### src/rtl/timeout_monitor_pkg.sv
// Shared constants for the multi-channel watchdog: FSM encodings and default widths.
package timeout_monitor_pkg;

    localparam logic [1:0] ST_IDLE = 2'd0;
    localparam logic [1:0] ST_RUN  = 2'd1;
    localparam logic [1:0] ST_DONE = 2'd2;

    localparam int DEF_N_CH  = 4;
    localparam int DEF_CNT_W = 32;

endpackage

### src/rtl/timeout_monitor_ch.sv
// One watchdog channel: countdown FSM with period latch, expiry pulse and sticky flag.
module timeout_monitor_ch
    import timeout_monitor_pkg::*;
#(
    parameter int CNT_W       = DEF_CNT_W,
    parameter int AUTO_RELOAD = 0
) (
    input  logic             aclk,
    input  logic             areset,
    input  logic [CNT_W-1:0] cfg_timeout,
    input  logic             arm,
    input  logic             kick,
    input  logic             stop,
    input  logic             clr,
    output logic             time_out,
    output logic             expired,
    output logic             busy,
    output logic [CNT_W-1:0] cnt
);

    logic [1:0]       state_reg, state_next;
    logic [CNT_W-1:0] cnt_reg, cnt_next;
    logic [CNT_W-1:0] period_reg, period_next;
    logic             time_out_reg, pulse_next;
    logic             expired_reg, expired_next;
    logic [CNT_W-1:0] cfg_period;

    // A zero timeout would never expire from RUN, so it is promoted to one cycle.
    assign cfg_period = (cfg_timeout == '0) ? CNT_W'(1) : cfg_timeout;

    always_comb begin
        state_next  = state_reg;
        cnt_next    = cnt_reg;
        period_next = period_reg;
        pulse_next  = 1'b0;
        if (stop) begin
            state_next = ST_IDLE;
            cnt_next   = '0;
        end else if (arm) begin
            period_next = cfg_period;
            cnt_next    = cfg_period;
            state_next  = ST_RUN;
        end else if (kick && state_reg == ST_RUN) begin
            cnt_next = period_reg;
        end else if (state_reg == ST_RUN) begin
            if (cnt_reg == CNT_W'(1)) begin
                pulse_next = 1'b1;
                if (AUTO_RELOAD != 0) begin
                    cnt_next = period_reg;
                end else begin
                    cnt_next   = '0;
                    state_next = ST_DONE;
                end
            end else begin
                cnt_next = cnt_reg - CNT_W'(1);
            end
        end
        // A fresh expiry wins over a simultaneous clear.
        expired_next = pulse_next | (expired_reg & ~clr);
    end

    always_ff @(posedge aclk or posedge areset) begin
        if (areset) begin
            state_reg    <= ST_IDLE;
            cnt_reg      <= '0;
            period_reg   <= '0;
            time_out_reg <= 1'b0;
            expired_reg  <= 1'b0;
        end else begin
            state_reg    <= state_next;
            cnt_reg      <= cnt_next;
            period_reg   <= period_next;
            time_out_reg <= pulse_next;
            expired_reg  <= expired_next;
        end
    end

    assign time_out = time_out_reg;
    assign expired  = expired_reg;
    assign busy     = (state_reg == ST_RUN);
    assign cnt      = cnt_reg;

endmodule

### src/rtl/timeout_monitor.sv
// Multi-channel watchdog: N_CH independent channels plus registered OR flag and count readback.
module timeout_monitor
    import timeout_monitor_pkg::*;
#(
    parameter int N_CH        = DEF_N_CH,
    parameter int CNT_W       = DEF_CNT_W,
    parameter int AUTO_RELOAD = 0,
    parameter int SEL_W       = (N_CH > 1) ? $clog2(N_CH) : 1
) (
    input  logic             aclk,
    input  logic             areset,
    input  logic [CNT_W-1:0] cfg_timeout,
    input  logic [N_CH-1:0]  arm,
    input  logic [N_CH-1:0]  kick,
    input  logic [N_CH-1:0]  stop,
    input  logic [N_CH-1:0]  clr,
    input  logic [SEL_W-1:0] rd_sel,
    output logic [N_CH-1:0]  time_out,
    output logic [N_CH-1:0]  expired,
    output logic [N_CH-1:0]  busy,
    output logic             any_expired,
    output logic [CNT_W-1:0] rd_cnt
);

    logic [CNT_W-1:0] cnt_arr [N_CH];
    logic [CNT_W-1:0] rd_mux;
    logic             any_expired_reg;
    logic [CNT_W-1:0] rd_cnt_reg;

    generate
        for (genvar gi = 0; gi < N_CH; gi++) begin : g_ch
            timeout_monitor_ch #(
                .CNT_W       (CNT_W),
                .AUTO_RELOAD (AUTO_RELOAD)
            ) u_ch (
                .aclk        (aclk),
                .areset      (areset),
                .cfg_timeout (cfg_timeout),
                .arm         (arm[gi]),
                .kick        (kick[gi]),
                .stop        (stop[gi]),
                .clr         (clr[gi]),
                .time_out    (time_out[gi]),
                .expired     (expired[gi]),
                .busy        (busy[gi]),
                .cnt         (cnt_arr[gi])
            );
        end
    endgenerate

    // Out-of-range selects fall through to zero.
    always_comb begin
        rd_mux = '0;
        for (int i = 0; i < N_CH; i++) begin
            if (rd_sel == SEL_W'(i)) rd_mux = cnt_arr[i];
        end
    end

    always_ff @(posedge aclk or posedge areset) begin
        if (areset) begin
            any_expired_reg <= 1'b0;
            rd_cnt_reg      <= '0;
        end else begin
            any_expired_reg <= |expired;
            rd_cnt_reg      <= rd_mux;
        end
    end

    assign any_expired = any_expired_reg;
    assign rd_cnt      = rd_cnt_reg;

endmodule

### config.mk
export PLATFORM = asap7
export DESIGN_NAME = timeout_monitor
export DESIGN_NICKNAME = d
export VERILOG_FILES = /design/src/rtl/timeout_monitor_pkg.sv /design/src/rtl/timeout_monitor_ch.sv /design/src/rtl/timeout_monitor.sv
export SDC_FILE = /design/constraint.sdc
export NUM_CORES = 1
export LEC_CHECK = 0
export ABC_AREA = 1
export BUFFER_PORTS_ARGS = -buffer_cell BUFx3_ASAP7_75t_R
export CAP_MARGIN = 20
export CORE_ASPECT_RATIO = 1.5
export CORE_MARGIN = 2.5
export CORE_UTILIZATION = 64
export CORNER = TC
export CTS_BUF_LIST = BUFx4_ASAP7_75t_R
export DETAILED_ROUTE_END_ITERATION = 12
export PLACE_DENSITY = 0.84
export SLEW_MARGIN = 20
export SYNTH_ARGS = -nofsm -noshare
export SYNTH_HDL_FRONTEND = slang
export SYNTH_HIERARCHICAL = 1
export SYNTH_MINIMUM_KEEP_SIZE = 0
export SYNTH_SLANG_ARGS = --single-unit
### constraint.sdc
# times in ps, capacitances in fF
create_clock -name aclk -period 400 [get_ports aclk]
set_input_delay 40 -clock aclk [delete_from_list [all_inputs] [get_ports aclk]]
set_output_delay 40 -clock aclk [all_outputs]
set_load 3 [all_outputs]
==> impl_metrics.py, run 1 <==
metrics = {
    "global_route": {
        "grt_first_pass_wirelength_mm": 13.4,
        "grt_max_degree": 96,
        "grt-ovfl-total": 0,
        "grt_usage_pct": 13.4,
        "grt_pass1_vias": 23010,
    },
    "detailed_routing": {
        "totalWireLength_mm": 9.13,
        "vias_per_cell": 7.54,
        "drc": 0,
        "drt-pass1-iter-count": 4,
        "num_vias": 25360,
        "wl_m4_mm": 1.28,
        "wl_m2_mm": 2.32,
        "drtIter0Drc": 438,
        "wl_m3_mm": 4.93,
        "routedWlPerCell_um": 2.72,
        "drtAntennaViolNets": 0,
    },
    "finish": {
        "final_util_pct": 71.1,
        "final_area_um2": 377,
        "mostFrequentLayoutCells": "359 x NOR2x1, 313 x INVx1, 305 x DFFASRHQNx1, 305 x TIEHIx1, 279 x NAND2x1",
        "drive_above_1_share_pct": 22.8,
        "layout_commonest_cell": "NOR2x1",
        "area_growth_pct": 9.30,
        "antenna_cells": 0,
        "nets": 3166,
    },
    "critical_path": {
        "critPathBufInv": 0,
        "arrival_ps": 408,
        "crit_required_ps": 484,
        "crit_family": "simple AND/OR/NAND/NOR gates",
        "cpPeakStageDelay_ps": 91,
        "crit_top_cell": "NAND2x2",
        "crit_path_max_fanout": 6,
        "crit_path_end_kind": "register",
        "r2r_cells": 7,
        "cp-start-kind": "register",
        "path_cells": "NAND2x2 -> NOR2x2 -> NAND2x2 -> NOR2x1 -> XOR2x2 -> OAI21x1 -> AOI22x1",
        "slowest_stage": "DFFASRHQNx1",
        "path_class": "reg2reg",
        "critical_path_depth": 7,
    },
    "synth": {
        "ys_seq_area_share_pct": 33.5,
        "synth_xor_area_share_pct": 1.81,
        "syn_area_um2": 345,
        "synth_compound_gate_area_share_pct": 22.7,
        "yosysUniqueCellTypes": 34,
        "synthCells": 2663,
        "synthAdderAreaFrac_pct": 0,
        "synth_seq_cells": 305,
        "synth.top_cells.by_area": "DFFASRHQNx1 33%, NOR2x1 9.1%, AOI21x1 9.0%, NAND2x1 7.1%, AO21x1 5.7%",
        "ys.warnings.count": 36,
        "netlist.area_leader.share_pct": 33.5,
        "avgSynthCellArea_um2": 0.130,
        "yosys.area_share.simple_pct": 33.1,
        "synth_comb_area_leader": "simple AND/OR/NAND/NOR gates",
        "yosysTopAreaCell": "DFFASRHQNx1",
    },
    "cts": {
        "clk_path_buf_depth": 3,
        "clkTransAtPathRegs_ps": 22,
        "postCtsSetupBuffers": 0,
        "numClockSinks": 305,
        "cts_buffers": 50,
        "htree_levels": 2,
        "tritoncts": "built",
        "ctsRootBufferMaster": "BUFx4",
        "clock_latency_ps": 106,
    },
    "power": {
        "power.density_nw_per_um2": 6890,
        "leakagePower_nw": 246,
        "ir_drop_v": 0.00224,
    },
    "worst_hold_path": {
        "whs_path_depth": 6,
        "hp-class": "in2reg",
    },
    "timing": {
        "fin_skew_ps": 6.80,
        "period_share_pct": 81.0,
        "tns_ps": 0,
        "rsz0062_at_grt": "no",
        "fmax_mhz": 3090,
        "worst_pin_slew_ps": 248,
        "setup_viol": 0,
        "finalWorstSetupSlack_ps": 76.1,
        "slew_viol_final": 0,
        "slew_headroom_pct": 22.4,
        "hold_violations": 0,
        "min_period_ps": 324,
    },
    "place": {
        "dp_slack_ps": 85.8,
        "globalplace.congestion": 0.635,
        "io_buffers": 96,
        "placed_cell_area_um2": 361,
        "dp_hpwl_mm": 6.18,
    },
    "run": {
        "maxCapViolations": 0,
    },
    "floorplan": {
        "rows": 104,
        "die_area_um2": 801,
        "die_h_um": 33.4,
        "dieWidth_um": 24.0,
        "io_pins": 97,
        "core-area_um2": 531,
        "start_util_pct": 65.0,
    },
    "outcome": {
        "outcome": "completed",
    },
}
timing repair:
item                                   CTS  global route
gates resized for setup                  0             0
hold buffers                           103             5
endpoints found under the hold margin  424             6
through the flow:
stage               total power, mW  cells  hold slack [ps]
global placement               1.90   3162             51.5
floorplan                      1.78   2963             35.7
detailed placement             1.91   3162             51.7
finish                         2.60   3362             4.65
CTS                            2.58   3357           0.0814
global route                   2.67   3362            0.373
kinds of logic after synthesis:
kind of cell | Yosys count
AND/OR/NAND/NOR | 1121
AO/OA/AOI/OAI | 718
buffers and inverters | 475
flip-flops | 305
XOR/XNOR | 39
other | 5
cell usage after synthesis:
library cell / n
NOR2x1: 359
INVx1: 317
DFFASRHQNx1: 305
NAND2x1: 279
AOI21x1: 265
AO21x1: 226
OAI21x1: 149
AND2x2: 148
NOR2x2: 81
BUFx2: 78
NOR3x1: 69
NAND2x2: 63
AND3x1: 49
AOI22x1: 45
XOR2x2: 39
OR4x1: 29
OA21x2: 28
BUFx3: 23
NAND3x1: 20
BUFx6f: 19
INVx2: 16
OR3x1: 13
BUFx12f: 8
BUFx16f: 7
TIEHIx1: 5
AND2x4: 4
AND4x1: 4
AO221x1: 4
BUFx8: 4
NAND3x2: 3
BUFx4: 1
BUFx5: 1
INVx3: 1
OAI22x1: 1
layout make-up:
cell class,count,area [um2]
Tap cell,208,6.07
Fill cell,2676,153
Sequential cell,305,116
Clock inverter,27,1.60
Clock buffer,65,6.63
Inverter,334,14.9
Tie cell,305,13.3
Timing Repair Buffer,240,20.4
Multi-Input combinational cell,1878,199
metal layers:
layer	vias up	GRT usage (%)	part of all wire [%]
M4	321	3.28	14
M1	9133	-	-
M6	9	0.121	0.19
M3	1983	30.4	54
M7	-	0.348	0.28
M2	13898	25.5	25
M5	16	5.25	6.2
path summary, 6_finish.rpt:
| path | startpoint | end | slack (ps) |
|---|---|---|---|
| min reg2reg | g_ch[3].u_ch/period_reg[0]$_DFFE_PP0P_ | g_ch[3].u_ch/period_reg[0]$_DFFE_PP0P_ | 56 |
| max in group asynchronous | areset | g_ch[2].u_ch/period_reg[31]$_DFFE_PP0P_ | 246 |
| max reg2reg | g_ch[3].u_ch/cnt[1]$_DFFE_PP0P_ | g_ch[3].u_ch/cnt[16]$_DFFE_PP0P_ | 76 |
| min | clr[1] | g_ch[1].u_ch/expired$_DFF_PP0_ | 5 |
| max | g_ch[3].u_ch/cnt[1]$_DFFE_PP0P_ | g_ch[3].u_ch/cnt[16]$_DFFE_PP0P_ | 76 |
| min in group asynchronous | areset | g_ch[3].u_ch/expired$_DFF_PP0_ | 21 |
where the power goes:
part | switching, mW | total, mW | leakage (nW) | internal, mW
registers | 0.144 | 0.974 | 50.8 | 0.830
clock network | 0.362 | 0.667 | 9.19 | 0.304
logic | 0.602 | 0.960 | 186 | 0.358
worst register-to-register path, delay by kind of cell, from the launching register on:
kind	cells	stage delay, ps
xor gates and xnor gates	1	39
DFF	1	91
AOI/OAI and AO/OA	2	29
and+or+nand+nor	4	143
Power figures use the tool's default switching activity.
==> run 2: changes to the inputs <==
--- a/config.mk
+++ b/config.mk
@@ -10,11 +10,11 @@
 export CAP_MARGIN = 20
 export CORE_ASPECT_RATIO = 1.5
 export CORE_MARGIN = 2.5
-export CORE_UTILIZATION = 64
+export CORE_UTILIZATION = 58
 export CORNER = TC
 export CTS_BUF_LIST = BUFx4_ASAP7_75t_R
 export DETAILED_ROUTE_END_ITERATION = 12
-export PLACE_DENSITY = 0.84
+export PLACE_DENSITY = 0.81
 export SLEW_MARGIN = 20
 export SYNTH_ARGS = -nofsm -noshare
 export SYNTH_HDL_FRONTEND = slang
==> constraint.sdc (replaced) <==
# times in ps, capacitances in fF
create_clock -name aclk -period 290 [get_ports aclk]
set_input_delay 29 -clock aclk [delete_from_list [all_inputs] [get_ports aclk]]
set_output_delay 29 -clock aclk [all_outputs]
set_load 3 [all_outputs]
==> run 2 against run 1 <==
Effect of this change: the flow now finishes with violations (setup timing); worst setup slack worse by 77 ps; final cell count up 4.5%; flip-flop and latch count unchanged; first-iteration DRC count up 24%; highest routed layer unchanged.
==> impl_metrics.py, run 2 (synthesized netlist as in run 1, its figures left out) <==
metrics = {
    "critical_path": {
        "cp-start-kind": "register",
        "r2r_cells": 7,
        "path_cells": "NAND2x1 -> NOR2x2 -> NAND2x2 -> NOR2x2 -> XOR2x2 -> OAI21x1 -> AOI22x1",
        "crit_path_end_kind": "register",
        "crit_required_ps": 371,
        "path_class": "reg2reg",
        "cpPeakStageDelay_ps": 76,
        "crit_top_cell": "NOR2x2",
        "arrival_ps": 372,
        "crit_path_max_fanout": 4,
        "slowest_stage": "DFFASRHQNx1",
    },
    "cts": {
        "tritoncts": "built",
        "clkTransAtPathRegs_ps": 19,
        "htree_levels": 2,
        "ctsRootBufferMaster": "BUFx4",
        "clock_latency_ps": 110,
        "cts_buffers": 51,
        "clk_path_buf_depth": 3,
        "numClockSinks": 305,
    },
    "floorplan": {
        "die_h_um": 34.9,
        "dieWidth_um": 24.9,
        "core-area_um2": 585,
        "rows": 109,
        "start_util_pct": 59.0,
        "io_pins": 97,
        "die_area_um2": 869,
    },
    "global_route": {
        "grt_pass1_vias": 23768,
        "grt_max_degree": 69,
        "grt_first_pass_wirelength_mm": 13.9,
        "grt-ovfl-total": 0,
        "grt_usage_pct": 12.9,
    },
    "finish": {
        "drive_above_1_share_pct": 26.1,
        "area_growth_pct": 13.3,
        "antenna_cells": 0,
        "final_util_pct": 66.9,
        "final_area_um2": 391,
        "layout_commonest_cell": "NOR2x1",
        "mostFrequentLayoutCells": "358 x NOR2x1, 313 x INVx1, 305 x DFFASRHQNx1, 305 x TIEHIx1, 278 x NAND2x1",
        "nets": 3309,
    },
    "detailed_routing": {
        "drtIter0Drc": 545,
        "drt-pass1-iter-count": 5,
        "drc": 0,
        "totalWireLength_mm": 9.54,
        "drtAntennaViolNets": 0,
        "vias_per_cell": 7.45,
        "routedWlPerCell_um": 2.72,
        "num_vias": 26175,
    },
    "timing": {
        "holdWs_ps": 6.85,
        "worst_pin_slew_ps": 166,
        "slew_viol_final": 0,
        "period_share_pct": 100,
        "finalWorstSetupSlack_ps": -1.34,
        "fin_skew_ps": 9.44,
        "slew_headroom_pct": 48.1,
        "hold_violations": 0,
        "rsz0062_at_grt": "yes",
        "fmax_mhz": 3430,
        "setup_viol": 2,
        "min_period_ps": 291,
    },
    "power": {
        "leakagePower_nw": 266,
        "finalPower_mw": 3.73,
        "ir_drop_v": 0.00332,
        "power.density_nw_per_um2": 9540,
    },
    "place": {
        "io_buffers": 96,
        "globalplace.congestion": 0.631,
        "placed_cell_area_um2": 370,
        "dp_hpwl_mm": 6.66,
    },
    "outcome": {
        "violations": "setup timing",
        "outcome": "complete, but fails checks",
    },
    "worst_hold_path": {
        "hp-class": "in2reg",
        "whs_path_depth": 5,
    },
    "run": {
        "maxCapViolations": 0,
    },
}
run 2: cell count changes in the layout (fill, tap and decap cells not counted), moves of 2 or more:
| cell | change |
|---|---|
| BUFx3 | +99 |
| BUFx10 | +8 |
| BUFx4 | +12 |
| BUFx6f | +4 |
| INVx2 | -12 |
| INVx3 | -2 |
| BUFx2 | +31 |
run 2: critical path, delay by kind of cell (launching register included):
kind	cells	cell delay [ps]
compound gates	2	29
xor+xnor	1	40
flops	1	76
simple gates	4	115
run 2: cell type report:
class | count | area, um2
clock buffer | 77 | 7.86
tap | 218 | 6.36
fill | 2965 | 194
clock inverter | 13 | 0.758
tie | 305 | 13.3
inverter | 334 | 14.9
multi-input combinational | 1878 | 199
sequential | 305 | 116
timing repair buffer | 382 | 33.5
run 2: timing repair:
item,4_1_cts,5_1_grt
setup endpoints to repair,0,27
setup buffers,0,24
gates resized for setup,0,2
hold endpoints to repair,518,1
hold buffers,138,1
run 2: metrics by stage:
| step | instances | setup WS, ps | setup TNS [ps] |
|---|---|---|---|
| detailed placement | 3259 | 2.51 | 0 |
| global placement | 3259 | 7.80 | 0 |
| floorplan | 2963 | 2.17 | 0 |
| global route | 3512 | -4.94 | -14.1 |
| CTS | 3487 | 0.509 | 0 |
| finish | 3512 | -1.34 | -1.61 |
run 2: report_power, final:
part,internal [mW],switching (mW)
clock,0.479,0.485
sequential,1.15,0.163
combinational,0.566,0.894
run 2: final timing paths:
| check | from | endpoint | slack, ps |
|---|---|---|---|
| worst max-delay path | g_ch[0].u_ch/cnt[6]$_DFFE_PP0P_ | g_ch[0].u_ch/cnt[10]$_DFFE_PP0P_ | -1 |
| worst min-delay path | rd_sel[1] | rd_cnt[21]$_DFF_PP0_ | 7 |
| worst max register to register | g_ch[0].u_ch/cnt[6]$_DFFE_PP0P_ | g_ch[0].u_ch/cnt[10]$_DFFE_PP0P_ | -1 |
| worst min register to register | g_ch[1].u_ch/period_reg[0]$_DFFE_PP0P_ | g_ch[1].u_ch/period_reg[0]$_DFFE_PP0P_ | 56 |
| max in group asynchronous | areset | g_ch[0].u_ch/period_reg[22]$_DFFE_PP0P_ | 186 |
| min in group asynchronous | areset | g_ch[0].u_ch/period_reg[2]$_DFFE_PP0P_ | 8 |
run 2: routing by layer:
layer | track usage [%] | routed length [um]
M7 | 0.431 | 37
M2 | 23.9 | 2440
M3 | 29.2 | 5160
M4 | 3.17 | 1220
M6 | 0 | 7
M5 | 5.74 | 678
